## src/rtl/par2ser_multi.sv

```systemverilog
// Parallel-to-serial width converter: takes one block of RATIO words and offers
// them one word per transfer, with lane index and last-word flag, MSW or LSW first.
module par2ser_multi #(
  parameter int DWIDTH     = 16,
  parameter int RATIO      = 2,
  parameter int RATIO_LOG  = 1,
  parameter int WORD_ORDER = 0
) (
  input  logic                       clk,
  input  logic                       rst,
  output logic                       in_req,
  input  logic                       in_ack,
  input  logic [DWIDTH*RATIO-1:0]    in_data,
  output logic                       out_req,
  input  logic                       out_ack,
  output logic [DWIDTH-1:0]          out_data,
  output logic [RATIO_LOG-1:0]       out_idx,
  output logic                       out_last
);

  localparam int BW = DWIDTH * RATIO;
  localparam logic [RATIO_LOG-1:0] LAST_IDX = RATIO_LOG'(RATIO - 1);

  typedef enum logic {S_FILL, S_DRAIN} state_t;

  state_t                 state_q, state_d;
  logic [RATIO_LOG-1:0]   cnt_q, cnt_d;
  logic [BW-1:0]          buf_q, buf_d;
  logic [DWIDTH-1:0]      data_d;
  logic [RATIO_LOG-1:0]   idx_d;
  logic                   last_d;
  logic                   in_req_d, out_req_d;
  logic                   in_xfer, out_xfer;

  // Word 0 of the block is the most-significant slice; WORD_ORDER=1 walks from the bottom.
  function automatic logic [DWIDTH-1:0] word_sel(input logic [BW-1:0] blk, input int k);
    int pos;
    pos = (WORD_ORDER == 0) ? k : (RATIO - 1 - k);
    return blk[(RATIO - 1 - pos) * DWIDTH +: DWIDTH];
  endfunction

  always_comb begin
    state_d  = state_q;
    cnt_d    = cnt_q;
    buf_d    = buf_q;
    data_d   = out_data;
    idx_d    = out_idx;
    last_d   = out_last;
    in_xfer  = in_req && in_ack;
    out_xfer = out_req && out_ack;

    case (state_q)
      S_FILL: begin
        if (in_xfer) begin
          buf_d   = in_data;
          cnt_d   = '0;
          data_d  = word_sel(in_data, 0);
          idx_d   = '0;
          last_d  = (LAST_IDX == '0);
          state_d = S_DRAIN;
        end
      end
      S_DRAIN: begin
        if (out_xfer) begin
          if (cnt_q == LAST_IDX) begin
            state_d = S_FILL;
          end else begin
            cnt_d  = cnt_q + RATIO_LOG'(1);
            data_d = word_sel(buf_q, int'(cnt_q) + 1);
            idx_d  = cnt_q + RATIO_LOG'(1);
            last_d = ((cnt_q + RATIO_LOG'(1)) == LAST_IDX);
          end
        end
      end
      default: state_d = S_FILL;
    endcase

    // Handshake outputs follow the next state so they come straight out of flops.
    in_req_d  = (state_d == S_FILL);
    out_req_d = (state_d == S_DRAIN);
  end

  // Reset releases in FILL with in_req low; in_req rises one edge later.
  always_ff @(posedge clk) begin
    if (rst) begin
      state_q  <= S_FILL;
      cnt_q    <= '0;
      buf_q    <= '0;
      in_req   <= 1'b0;
      out_req  <= 1'b0;
      out_data <= '0;
      out_idx  <= '0;
      out_last <= 1'b0;
    end else begin
      state_q  <= state_d;
      cnt_q    <= cnt_d;
      buf_q    <= buf_d;
      in_req   <= in_req_d;
      out_req  <= out_req_d;
      out_data <= data_d;
      out_idx  <= idx_d;
      out_last <= last_d;
    end
  end

endmodule

```

## config.mk

```make
export PLATFORM = ihp-sg13g2
export DESIGN_NAME = par2ser_multi
export DESIGN_NICKNAME = d
export VERILOG_FILES = /design/src/rtl/par2ser_multi.sv
export SDC_FILE = /design/constraint.sdc
export NUM_CORES = 1
export LEC_CHECK = 0
export BUFFER_PORTS_ARGS = -buffer_cell sg13g2_buf_2
export CAP_MARGIN = 20
export CORE_UTILIZATION = 48
export CTS_BUF_LIST = sg13g2_buf_8
export CTS_CLUSTER_SIZE = 4
export DETAILED_ROUTE_END_ITERATION = 6
export PLACE_DENSITY = 0.79
export RECOVER_POWER = 100
export SLEW_MARGIN = 20
export SYNTH_ARGS = -nofsm -noshare
export SYNTH_HDL_FRONTEND = slang
export SYNTH_SLANG_ARGS = --single-unit
```

## constraint.sdc

```tcl
create_clock -name clk -period 0.9 [get_ports clk]
set_clock_uncertainty 0.05 [all_clocks]
set_input_delay 0 -clock clk [delete_from_list [all_inputs] [get_ports clk]]
set_output_delay 0 -clock clk [all_outputs]
set_load 0.1 [all_outputs]
```

## ihp-sg13g2_excerpts/config.mk

```make
# Excerpt of ihp-sg13g2/config.mk
# A value set with ?= is a default, which the design's own settings replace.
export DONT_USE_CELLS += \
sg13g2_lgcp_1 \
sg13g2_sighold \
sg13g2_slgcp_1 \
sg13g2_dfrbp_2
export CORE_MARGIN ?= 17.5
export PLACE_DENSITY ?= 0.65
export MIN_ROUTING_LAYER    ?= Metal2
export MAX_ROUTING_LAYER    ?= Metal5
```

## ihp-sg13g2_excerpts/tech.lef

```lef
# Excerpt of ihp-sg13g2/lef/sg13g2_tech.lef
LAYER Metal1
  TYPE ROUTING ;
  DIRECTION HORIZONTAL ;
  PITCH 0.42 ;
  WIDTH 0.16 ;
END Metal1
LAYER Metal2
  TYPE ROUTING ;
  DIRECTION VERTICAL ;
  PITCH 0.48 ;
  WIDTH 0.20 ;
END Metal2
LAYER Metal3
  TYPE ROUTING ;
  DIRECTION HORIZONTAL ;
  PITCH 0.42 ;
  WIDTH 0.20 ;
END Metal3
LAYER Metal4
  TYPE ROUTING ;
  DIRECTION VERTICAL ;
  PITCH 0.48 ;
  WIDTH 0.20 ;
END Metal4
LAYER Metal5
  TYPE ROUTING ;
  DIRECTION HORIZONTAL ;
  PITCH 0.42 ;
  WIDTH 0.20 ;
END Metal5
# Excerpt of ihp-sg13g2/lef/sg13g2_stdcell.lef
SITE CoreSite
  CLASS CORE ;
  SIZE 0.48 BY 3.78 ;
END CoreSite
```

## ihp-sg13g2_excerpts/setRC.tcl

```tcl
# Excerpt of ihp-sg13g2/setRC.tcl
# kohm/um and pF/um, for estimates until the routed wires are extracted.
set_layer_rc -layer Metal2 -resistance 2.53519E-03 -capacitance 1.69121E-04
set_layer_rc -layer Metal3 -resistance 1.54329E-03 -capacitance 1.82832E-04
set_layer_rc -layer Metal4 -resistance 6.31424E-04 -capacitance 1.66454E-04
set_layer_rc -layer Metal5 -resistance 6.84051E-04 -capacitance 8.57431E-05
set_wire_rc -signal -resistance 2.07259E-03 -capacitance 1.73072E-04
set_wire_rc -clock -resistance 2.48603E-03 -capacitance 1.44812E-04
```

## ihp-sg13g2_excerpts/cells.lib

```liberty
/* Parts of the Liberty data used for synthesis and timing (excerpt, values as in the source).
   Cells: for some kinds of gate, the type with the most instances after synthesis of the first run.
   Some cells of the worst setup path after synthesis of the first run are included. Delay tables
   are given for some arcs of that path. Further tables are examples, with their first few index
   points only. Everything else is left out. */
/* ihp-sg13g2/lib/sg13g2_stdcell_typ_1p20V_25C.lib */
library (sg13g2_stdcell_typ_1p20V_25C) {
  delay_model : table_lookup;
  capacitive_load_unit (1,pf);
  leakage_power_unit : "1pW";
  time_unit : "1ns";
  voltage_unit : "1V";
  input_threshold_pct_fall : 50;
  input_threshold_pct_rise : 50;
  nom_temperature : 25;
  nom_voltage : 1.2;
  output_threshold_pct_fall : 50;
  output_threshold_pct_rise : 50;
  slew_lower_threshold_pct_fall : 20;
  slew_lower_threshold_pct_rise : 20;
  slew_upper_threshold_pct_fall : 80;
  slew_upper_threshold_pct_rise : 80;
  operating_conditions (sg13g2_stdcell_typ_1p20V_25C) {
    process : 1;
    temperature : 25;
    voltage : 1.2;
  }
  lu_table_template (TIMING_DELAY_7x7ds1) {
    variable_1 : input_net_transition;
    variable_2 : total_output_net_capacitance;
  }
  power_lut_template (passive_POWER_7x1ds1) {
    variable_1 : input_transition_time;
  }
  cell (sg13g2_and2_1) {
    area : 9.072;
    cell_leakage_power : 137.61;
    pin (X) {
      direction : "output";
      function : "(A*B)";
      timing () {
        related_pin : "B";
        timing_sense : positive_unate;
        timing_type : combinational;
        cell_fall (TIMING_DELAY_7x7ds1) {
          index_1 ("0.0186, 0.0966, 0.174, 0.3294, 0.6408, 1.263, 2.5074");
          index_2 ("0.001, 0.0234, 0.039, 0.0648, 0.108, 0.18, 0.3");
          values ( \
            "0.0614448, 0.117965, 0.153018, 0.210706, 0.306659, 0.466508, 0.732921", \
            "0.0973659, 0.155017, 0.190214, 0.247848, 0.344, 0.503835, 0.770086", \
            "0.120862, 0.179861, 0.215178, 0.272913, 0.36892, 0.528953, 0.795142", \
            "0.154212, 0.216689, 0.252002, 0.309939, 0.406068, 0.566132, 0.832455", \
            "0.199945, 0.269128, 0.304506, 0.362277, 0.458214, 0.618285, 0.88465", \
            "0.256306, 0.336777, 0.373573, 0.431159, 0.526749, 0.68673, 0.952606", \
            "0.325908, 0.424188, 0.463893, 0.524454, 0.62005, 0.77953, 1.04597" \
          );
        }
      }
    }
    pin (A) {
      direction : "input";
      capacitance : 0.00254256;
      rise_capacitance : 0.00254437;
      fall_capacitance : 0.00254074;
    }
    pin (B) {
      direction : "input";
      capacitance : 0.00253612;
      rise_capacitance : 0.0025895;
      fall_capacitance : 0.00248274;
    }
  }
  cell (sg13g2_buf_4) {
    area : 14.5152;
    pin (X) {
      direction : "output";
      function : "A";
      timing () {
        related_pin : "A";
        timing_sense : positive_unate;
        timing_type : combinational;
        cell_rise (TIMING_DELAY_7x7ds1) {
          index_1 ("0.0186, 0.0966, 0.174, 0.3294, 0.6408, 1.263, 2.5074");
          index_2 ("0.001, 0.0936, 0.156, 0.2592, 0.432, 0.72, 1.2");
          values ( \
            "0.0708627, 0.146472, 0.190494, 0.262318, 0.382614, 0.582578, 0.915767", \
            "0.112562, 0.189354, 0.233147, 0.305124, 0.425221, 0.625319, 0.958699", \
            "0.142069, 0.221334, 0.264958, 0.336668, 0.456993, 0.657009, 0.989728", \
            "0.186016, 0.270647, 0.313167, 0.384914, 0.504516, 0.704125, 1.03711", \
            "0.250398, 0.343617, 0.387176, 0.458528, 0.576566, 0.774763, 1.10751", \
            "0.343592, 0.452729, 0.497676, 0.567669, 0.685707, 0.882699, 1.21466", \
            "0.476174, 0.609273, 0.659483, 0.731131, 0.84833, 1.04444, 1.3752" \
          );
        }
      }
    }
    pin (A) {
      direction : "input";
      capacitance : 0.00370215;
      rise_capacitance : 0.0038592;
      fall_capacitance : 0.00354511;
    }
  }
  cell (sg13g2_dfrbpq_1) {
    area : 48.9888;
    cell_leakage_power : 510.516;
    pin (Q) {
      direction : "output";
      function : "IQ";
    }
    pin (CLK) {
      direction : "input";
      capacitance : 0.00276968;
      rise_capacitance : 0.00296935;
      fall_capacitance : 0.00253673;
      internal_power () {
        rise_power (passive_POWER_7x1ds1) {
          index_1 ("0.0186, 0.0966");
          values ( \
            "0.0110468, 0.0106605" \
          );
        }
      }
    }
    pin (D) {
      direction : "input";
      capacitance : 0.00141962;
      rise_capacitance : 0.00140953;
      fall_capacitance : 0.00142972;
    }
    pin (RESET_B) {
      direction : "input";
      capacitance : 0.00508666;
      rise_capacitance : 0.00509659;
      fall_capacitance : 0.00507838;
    }
    ff (IQ,IQN) {
      clear : "RESET_B'";
      clocked_on : "CLK";
      next_state : "D";
    }
  }
  cell (sg13g2_inv_1) {
    area : 5.4432;
    cell_leakage_power : 63.0032;
    pin (Y) {
      direction : "output";
      function : "!(A)";
    }
    pin (A) {
      direction : "input";
      capacitance : 0.00286745;
      rise_capacitance : 0.0029192;
      fall_capacitance : 0.00281571;
    }
  }
  cell (sg13g2_o21ai_1) {
    area : 9.072;
    cell_leakage_power : 126.64;
    pin (Y) {
      direction : "output";
      function : "!((A1+A2)*B1)";
    }
    pin (A1) {
      direction : "input";
      capacitance : 0.00337155;
      rise_capacitance : 0.00346418;
      fall_capacitance : 0.00327892;
    }
    pin (A2) {
      direction : "input";
      capacitance : 0.0033406;
      rise_capacitance : 0.00352754;
      fall_capacitance : 0.00315366;
    }
    pin (B1) {
      direction : "input";
      capacitance : 0.00320963;
      rise_capacitance : 0.00329962;
      fall_capacitance : 0.00311964;
    }
  }
}
```

-- Word-level counts from Yosys, hierarchy flattened
Cells that the tools add are included.
- $add $sub $neg: 3
- eq/ne operators: 3
- shifts and indexed selects: 1
- multiplexer cells: 15
- bitwise operators: 2
- reductions and logical operators: 5
- operators with widths (kind ; count):
    two-way mux 16 bit ; 3
    one-hot mux 16 bit (2 select lines) ; 1
    variable part select 32 x 7 -> 16 bit ; 1
    two-way mux 1 bit ; 8
    one-hot mux 1 bit (2 select lines) ; 3
    inequality test 2 bit (second input constant) ; 2
    AND reduction 2 bit ; 2
    AND reduction 3 bit ; 1
    subtractor 1 x 2 -> 3 bit (first input constant) ; 1
    adder 1 x 1 -> 2 bit (second input constant) ; 1
    logical AND 1 bit ; 2
    inequality test 2 x 1 -> 1 bit (second input constant) ; 1
    inverter 1 bit ; 2
    adder 1 bit (second input constant) ; 1
- bits in registers: 52
- input port bits: 36
- output and inout port bits: 20
- word-level logic and storage cells: 35

-- Longest topological paths before layout
Gate-level depths: netlist of the first run.
- depth in word-level cells: 6
- depth in mapped cells: 6
- mapped depth without buffers: 3

-- Worst setup path after synthesis of the first run
No wires, ideal clock.
- path kind: register to register
- from: register state_q
- to: register buf_q[10]
- data arrival time: 1133 ps
- required time: 733 ps
- slack: -400 ps
- stages on the path, launching flop included: 6
- period minus slack after synthesis: 1300 ps
- cell sequence: dfrbpq_1 nand3b_1 buf_4 buf_4 mux2_1 and2_1
- word-level cells in the longest chain between the ends: 2
- ends and longest elaborated chain (element ; RTL line ; RTL):
    from (decl) ; 26 ; state_t state_q, state_d;
    from (signal assigned) ; 95 ; state_q <= state_d;
    inverter 1 bit (no source line) ; n/a ;
    AND reduction 2 bit (no source line) ; n/a ;
    to (signal assigned) ; 97 ; buf_q <= buf_d;
    to (decl) ; 28 ; logic [BW-1:0] buf_q, buf_d;
Every way passes these cells.
A chain may end at the register's enable or synchronous reset.

-- Final worst setup path of the first run
- from: register cnt_q
- to: register out_data[3]
- word-level cells in the longest chain between the ends: 6
- elaborated cells on any way between the ends: 8
- classes of those cells: add/sub (2); eq/ne (1); shift (1); mux (3); reduce/logical (1)
- ends and longest elaborated chain (element ; RTL line ; RTL):
    from (decl) ; 27 ; logic [RATIO_LOG-1:0] cnt_q, cnt_d;
    from (signal assigned) ; 96 ; cnt_q <= cnt_d;
    adder 1 x 1 -> 2 bit ; 69 ; data_d = word_sel(buf_q, int'(cnt_q) + 1);
    subtractor 1 x 2 -> 3 bit ; 39 ; return blk[(RATIO - 1 - pos) * DWIDTH +: DWIDTH];
    variable part select 32 x 7 -> 16 bit ; 39 ;
    two-way mux 16 bit ; 65 ; if (cnt_q == LAST_IDX) begin
    two-way mux 16 bit ; 64 ; if (out_xfer) begin
    one-hot mux 16 bit (2 select lines) ; 52 ; case (state_q)
    to (signal assigned) ; 100 ; out_data <= data_d;
    to (decl) ; 16 ; output logic [DWIDTH-1:0] out_data,
Parallel ways exist; a longest one is shown, timed or not. The select of a mux whose other input is x is not followed.

-- The excerpt's cells in the synthesized netlist of the first run
- instances and area (library cell ; count ; total area (um2)):
    dfrbpq_1 ; 36 ; 1763.6
    inv_1 ; 34 ; 185.1
    and2_1 ; 19 ; 172.4
    o21ai_1 ; 17 ; 154.2
    buf_4 ; 3 ; 43.5
    other types (12) ; 50 ; 694.9
    all cells ; 159 ; 3013.7

-- Cell delays on the worst setup path before layout of the first run
No wires, ideal clock.
- path kind: register to register
- clock arrival at the launching flip-flop: 0.0000 ns
- arc by arc (library cell ; pins ; edges ; input transition (ns) ; fanout ; load (pF) ; arc delay (ns) ; output arrival (ns)):
    dfrbpq_1 ; CLK->Q ; rise->rise ; 0.0000 ; 5 ; 0.1112 ; 0.4562 ; 0.4562
    nand3b_1 ; A_N->Y ; rise->rise ; 0.4553 ; 1 ; 0.0039 ; 0.1652 ; 0.6214
    buf_4 ; A->X ; rise->rise ; 0.0878 ; 10 ; 0.0472 ; 0.1461 ; 0.7675
    buf_4 ; A->X ; rise->rise ; 0.0647 ; 10 ; 0.0472 ; 0.1336 ; 0.9010
    mux2_1 ; S->X ; rise->fall ; 0.0641 ; 1 ; 0.0025 ; 0.1625 ; 1.0635
    and2_1 ; B->X ; fall->fall ; 0.0340 ; 1 ; 0.0014 ; 0.0696 ; 1.1331
- data arrival time: 1.1331 ns
- required time: 0.7329 ns
- slack: -0.4002 ns

==> results of run 1 <==
state kept, by name (all words and copies together) (netlist names):
register	count
buf_q	16
cnt_q	1
in_req	1
out_data	16
out_last	1
state_q	1
cell type report:
type                            instances  area [um2]  area share, %
Inverter                               34         185           4.20
Tie cell                               36         261           5.92
Sequential cell                        36        1770           40.1
Clock inverter                          7        38.1          0.864
Clock buffer                            9         212           4.81
Timing Repair Buffer                   96        1020           23.0
Multi-Input combinational cell         76         929           21.1
critical path, stage by stage, from the launching register on:
cell and delay (ns):
dfrbpq_2 0.19, nand3b_1 0.15, buf_4 0.12, buf_8 0.08, buf_1 0.07, o21ai_1 0.11
a221oi_1 0.06
path summary, 6_finish.rpt:
kind | start | end | slack [ns] | cells after the start
max reg2reg | cnt_q | out_data[3] | -0.06 | 6
max | cnt_q | out_data[3] | -0.06 | 6
min | in_data[6] | buf_q[6] | 0.04 | 3
min reg2reg | out_data[13] | out_data[13] | 0.25 | 2
report_power, final:
part,internal [uW],switching (uW),total (uW)
Clock,756,445,1200
Sequential,2330,39.7,2370
Combinational,249,481,730
Total,3330,966,4300
cell usage after synthesis:
cell type	number
nand3b_1	2
dfrbpq_1	36
mux2_1	16
tiehi	1
nand2_1	1
nor2_1	1
buf_8	1
and3_1	1
and2_1	19
a221oi_1	16
inv_1	34
buf_2	2
a21oi_1	2
buf_4	3
o21ai_1	17
buf_1	6
nor3_1	1
cell families (layout without fill, tap and decap cells):
| logic type | Yosys count | in the layout |
|---|---|---|
| AND/OR/NAND/NOR | 25 | 25 |
| buffers and inverters | 46 | 146 |
| flip-flops | 36 | 36 |
| other | 1 | 36 |
| AO/OA/AOI/OAI | 35 | 35 |
| multiplexers | 16 | 16 |
layer usage:
layer	share of wire (%)	GRT usage, %	wire, um
Metal5	0	0	0
Metal4	2.4	0	152
Metal3	42	10.5	2640
Metal2	56	18.1	3490
through the flow:
step / setup TNS (ns) / area (um2) / cells
5_1_grt: -2.07 / 4410 / 294
2_1_floorplan: -5.06 / 3300 / 194
4_1_cts: -0.0147 / 4400 / 290
6_report: -0.421 / 4410 / 294
3_5_place_dp: 0 / 3850 / 256
3_3_place_gp: 0 / 3850 / 256
repair_timing:
action                                  CTS  global route
endpoints found under the setup margin    6            32
resized for setup                         0             4
cloned                                    0             0
hold buffers                             18             0
hold endpoints to repair                 19             0
pin swaps                                 0             1
setup buffers                             0             5
==> flow_summary.toml, run 1 <==
[outcome]
status = "complete, but fails checks"
violations = "negative setup slack"

[die]
io_pins = 56
rows = 20
initial_utilization_pct = 50.6
die_area_um2 = 13000
nWellTaps = 0
core_area_um2 = 5950
die_h_um = 114
die_w_um = 114

[global_route]
track_usage_pct = 6.93
grt-ovfl-total = 0
grt_pass1_vias = 1556
grt_pass1_wl_mm = 9.50
grt_max_degree = 9
antenna_found_initial = 0

[synth]
synth_comb_area_leader = "compound AO/OA/AOI/OAI gates"
synth_area_leaders = "dfrbpq_1 59%, mux2_1 9.6%, a221oi_1 7.7%"
synth-seq-cells = 36
synth_simple_gate_area_share_pct = 7.77
synth_compound_area_share_pct = 13.4
netlist_area_um2 = 3010
syn_inst = 159
synthMuxAreaShare_pct = 9.63
syn_avg_cell_area_um2 = 19.0
ys_seq_area_share_pct = 58.5
yosys.area.top_type = "dfrbpq_1"
synth_xor_area_share_pct = 0
yosysWarnings = 1
synth_cell_type_count = 17
yosysTopAreaCellShare_pct = 58.5

[clock_tree]
cts_tree = "built"
cts.clk_slew.worst_paths_ns = 0.03
clk_path_buf_depth = 2
cts_sinks = 36
htreeDepth = 3
cts-root-buf = "buf_8"
worstSkewPairLatency_ns = 0.17
cts_buffers = 9

[sta]
timing_worst_slew_pin_value_ns = 0.439
period_needed_ns = 0.958
drv_slew = 0
drv_fanout = 0
timing.hold.ws_ns = 0.0398
finalHoldViolCount = 0
slew_headroom_pct = 82.5
fmax_mhz = 1040
period_share_pct = 106
setup_viol = 23
worst_slack_ns = -0.0579
rsz0062_at_grt = "yes"

[critical_path]
critPathMaxFanout = 5
startpoint_type = "register"
cp.arrival_ns = 0.95
critical_path_class = "register to register"
cp-end-kind = "register"
required_ns = 0.89

[placement]
portBuffers = 55
pre_cts_ws_ns = 0.00551
dp_hpwl_mm = 4.51
finalWeightedCongestion = 0.487

[pwr]
powerDensity_nw_per_um2 = 975
ir_worst_vdd_uv = 6100
total_leakage_power_uw = 0.131
power_uw = 4300

[detailed_routing]
routed_wl_mm = 6.28
wire_per_inst_um = 21.4
drc = 0
dr.first_iter.drc_count = 71
ant_nets = 0
vias = 1434
vias_per_cell = 4.88
first_pass_iters = 4

[layout]
diodes = 0
fin_util_pct = 74.1
nFillCells = 260
mostFrequentLayoutCells = "41 x inv_1, 38 x buf_2, 36 x tiehi"
drive_above_1_share_pct = 19.4
final_nets = 325
syn_to_final_growth_pct = 46.4
final_common_cell = "inv_1"

[job]
maxCapViolCount = 0

[hold_path]
min_path_type = "input port to register"
No activity file was read; power rests on OpenSTA's default activity.
==> inputs of run 2 (changes only) <==
--- a/config.mk
+++ b/config.mk
@@ -7,8 +7,9 @@
 export LEC_CHECK = 0
 export BUFFER_PORTS_ARGS = -buffer_cell sg13g2_buf_2
 export CAP_MARGIN = 20
+export CORE_ASPECT_RATIO = 1.2
 export CORE_UTILIZATION = 48
-export CTS_BUF_LIST = sg13g2_buf_8
+export CTS_BUF_LIST = sg13g2_buf_2
 export CTS_CLUSTER_SIZE = 4
 export DETAILED_ROUTE_END_ITERATION = 6
 export PLACE_DENSITY = 0.79
==> run 2 against run 1 <==
The flow still finishes with violations (negative setup slack). Sequential share of layout area down 1.8 points. Via count up 1.5%. Die area up 0.18%. Cell area up 4.6%. Setup slack better by 0.016 ns. Clock power down 47%. Clock-buffer cell count up 3. Utilization up 2.9 points. Combinational power up 8.5%. Largest cell class unchanged. Largest power group unchanged. Highest routed layer unchanged.
==> flow_summary.toml, run 2 (synthesized netlist as in run 1, its figures left out) <==
[job]
maxCapViolCount = 0

[layout]
diodes = 0
mostFrequentLayoutCells = "76 x buf_2, 38 x inv_1, 36 x tiehi"
largestRegisters = "buf_q (16), out_data (16)"
drive_above_1_share_pct = 27.8
nFillCells = 253
syn_to_final_growth_pct = 53.0
final_common_cell = "buf_2"
final_nets = 344

[outcome]
violations = "negative setup slack"
status = "complete, but fails checks"

[sta]
timing_worst_slew_pin_value_ns = 0.222
timing.hold.ws_ns = 0.0421
period_needed_ns = 0.942
period_share_pct = 105
drv_slew = 0
rsz0062_at_grt = "yes"
slew_headroom_pct = 91.2
worst_slack_ns = -0.0418
setup_viol = 20
drv_fanout = 0
fmax_mhz = 1060
finalHoldViolCount = 0

[placement]
portBuffers = 55
dp_hpwl_mm = 4.35
finalWeightedCongestion = 0.483

[die]
die_h_um = 122
rows = 22
io_pins = 56
initial_utilization_pct = 50.3
core_area_um2 = 5990
die_w_um = 107
die_area_um2 = 13100
nWellTaps = 0

[critical_path]
r2r_end = "buf_q[0]"
required_ns = 0.98
crit_end = "buf_q[0]"
critPathMaxFanout = 4
critical_path_class = "register to register"
startpoint_type = "register"
slowest_stage = "dfrbpq_2"
r2r_start = "state_q"
rrSetupSlack_ns = -0.04
critical_path.max_stage_delay_ns = 0.20
cp.arrival_ns = 1.02
cp-end-kind = "register"
worstPathCellList = "nand3b_1 -> buf_1 -> buf_2 -> mux2_1 -> and2_1"
rr_worst_depth = 5
crit_start = "state_q"

[clock_tree]
cts_tree = "built"
cts_buffers = 9
clk_path_buf_depth = 2
htreeDepth = 3
worstSkewPairLatency_ns = 0.25
cts-root-buf = "buf_2"
cts.clk_slew.worst_paths_ns = 0.06
cts_sinks = 36

[global_route]
antenna_found_initial = 0
track_usage_pct = 6.71
grt_max_degree = 9
grt_pass1_vias = 1551
grt_pass1_wl_mm = 9.18
grt-ovfl-total = 0

[pwr]
total_leakage_power_uw = 0.122
powerDensity_nw_per_um2 = 820
power_uw = 3780
ir_worst_vdd_uv = 5770

[detailed_routing]
first_pass_iters = 4
dr.first_iter.drc_count = 93
routed_wl_mm = 6.00
wire_per_inst_um = 19.2
vias = 1456
drc = 0
vias_per_cell = 4.65
ant_nets = 0

[hold_path]
worstHoldPathCells = 3
min_path_type = "input port to register"
==> run 2: changes by cell type in the layout (fill, tap and decap cells not counted) <==
cell	before	now
buf_2	38	76
buf_1	33	10
dlygate4sd3_1	18	34
buf_8	13	3
inv_1	41	38
and2_1	19	18
and2_2	0	1
and3_1	1	0
and3_2	0	1
buf_4	3	4
dfrbpq_1	33	34
dfrbpq_2	3	2
==> run 2: critical path, delay by kind of cell, from the launching register on <==
family                 cells  cell delay [ns]
AND/OR/NAND/NOR            2             0.22
buffers and inverters      2             0.22
flip-flops                 1             0.20
multiplexers               1             0.14
==> run 2: how the worst min path moves through the flow <==
stage / startpoint / endpoint / slack (ns)
after global routing: in_ack / out_data[14] / 0.02
after global placement: rst / out_last / 0.10
after floorplan: rst / out_last / 0.003
final: in_ack / out_data[14] / 0.04
after detailed placement: rst / out_last / 0.09
after CTS: in_ack / out_data[13] / 0.03
==> run 2: layout make-up <==
| type | instances | area (um2) | share of cell area [%] |
|---|---|---|---|
| inverters | 34 | 185 | 4.01 |
| clock inverters | 4 | 21.8 | 0.472 |
| repair buffers | 115 | 1340 | 29.0 |
| flip-flops and latches | 36 | 1770 | 38.3 |
| multi-input cells | 76 | 931 | 20.2 |
| clock buffers | 12 | 109 | 2.36 |
| tie cells | 36 | 261 | 5.66 |
==> run 2: per-layer routing <==
layer	vias to the layer above	GRT usage (%)	share of wire, %	wire [um]
Metal5	-	0	0	0
Metal4	0	0	1.4	84
Metal3	15	10.1	42	2520
Metal2	620	17.6	57	3390
Metal1	821	-	-	-
==> run 2: stage by stage <==
| step | TNS, ns | setup WS (ns) | area [um2] | std cells | util, % |
|---|---|---|---|---|---|
| floorplan | -5.06 | -0.198 | 3300 | 194 | - |
| global placement | -0.0103 | -0.0103 | 3840 | 257 | 64.2 |
| CTS | -0.363 | -0.0334 | 4570 | 308 | 76.2 |
| detailed placement | -0.199 | -0.0266 | 3840 | 257 | 64.2 |
| global route | -2.08 | -0.107 | 4610 | 313 | 77.0 |
| finish | -0.421 | -0.0418 | 4610 | 313 | 77.0 |
==> run 2: timing repair <==
| action | in CTS | in global routing |
|---|---|---|
| pin swaps | 2 | 7 |
| setup endpoints to repair | 30 | 34 |
| setup buffers | 1 | 5 |
| resized for setup | 7 | 3 |
| hold endpoints to repair | 35 | 0 |
| hold buffers | 34 | 0 |
==> run 2: report_power, final <==
group | switching (uW) | internal (uW)
clock network | 368 | 273
logic | 479 | 313
registers | 40.5 | 2310
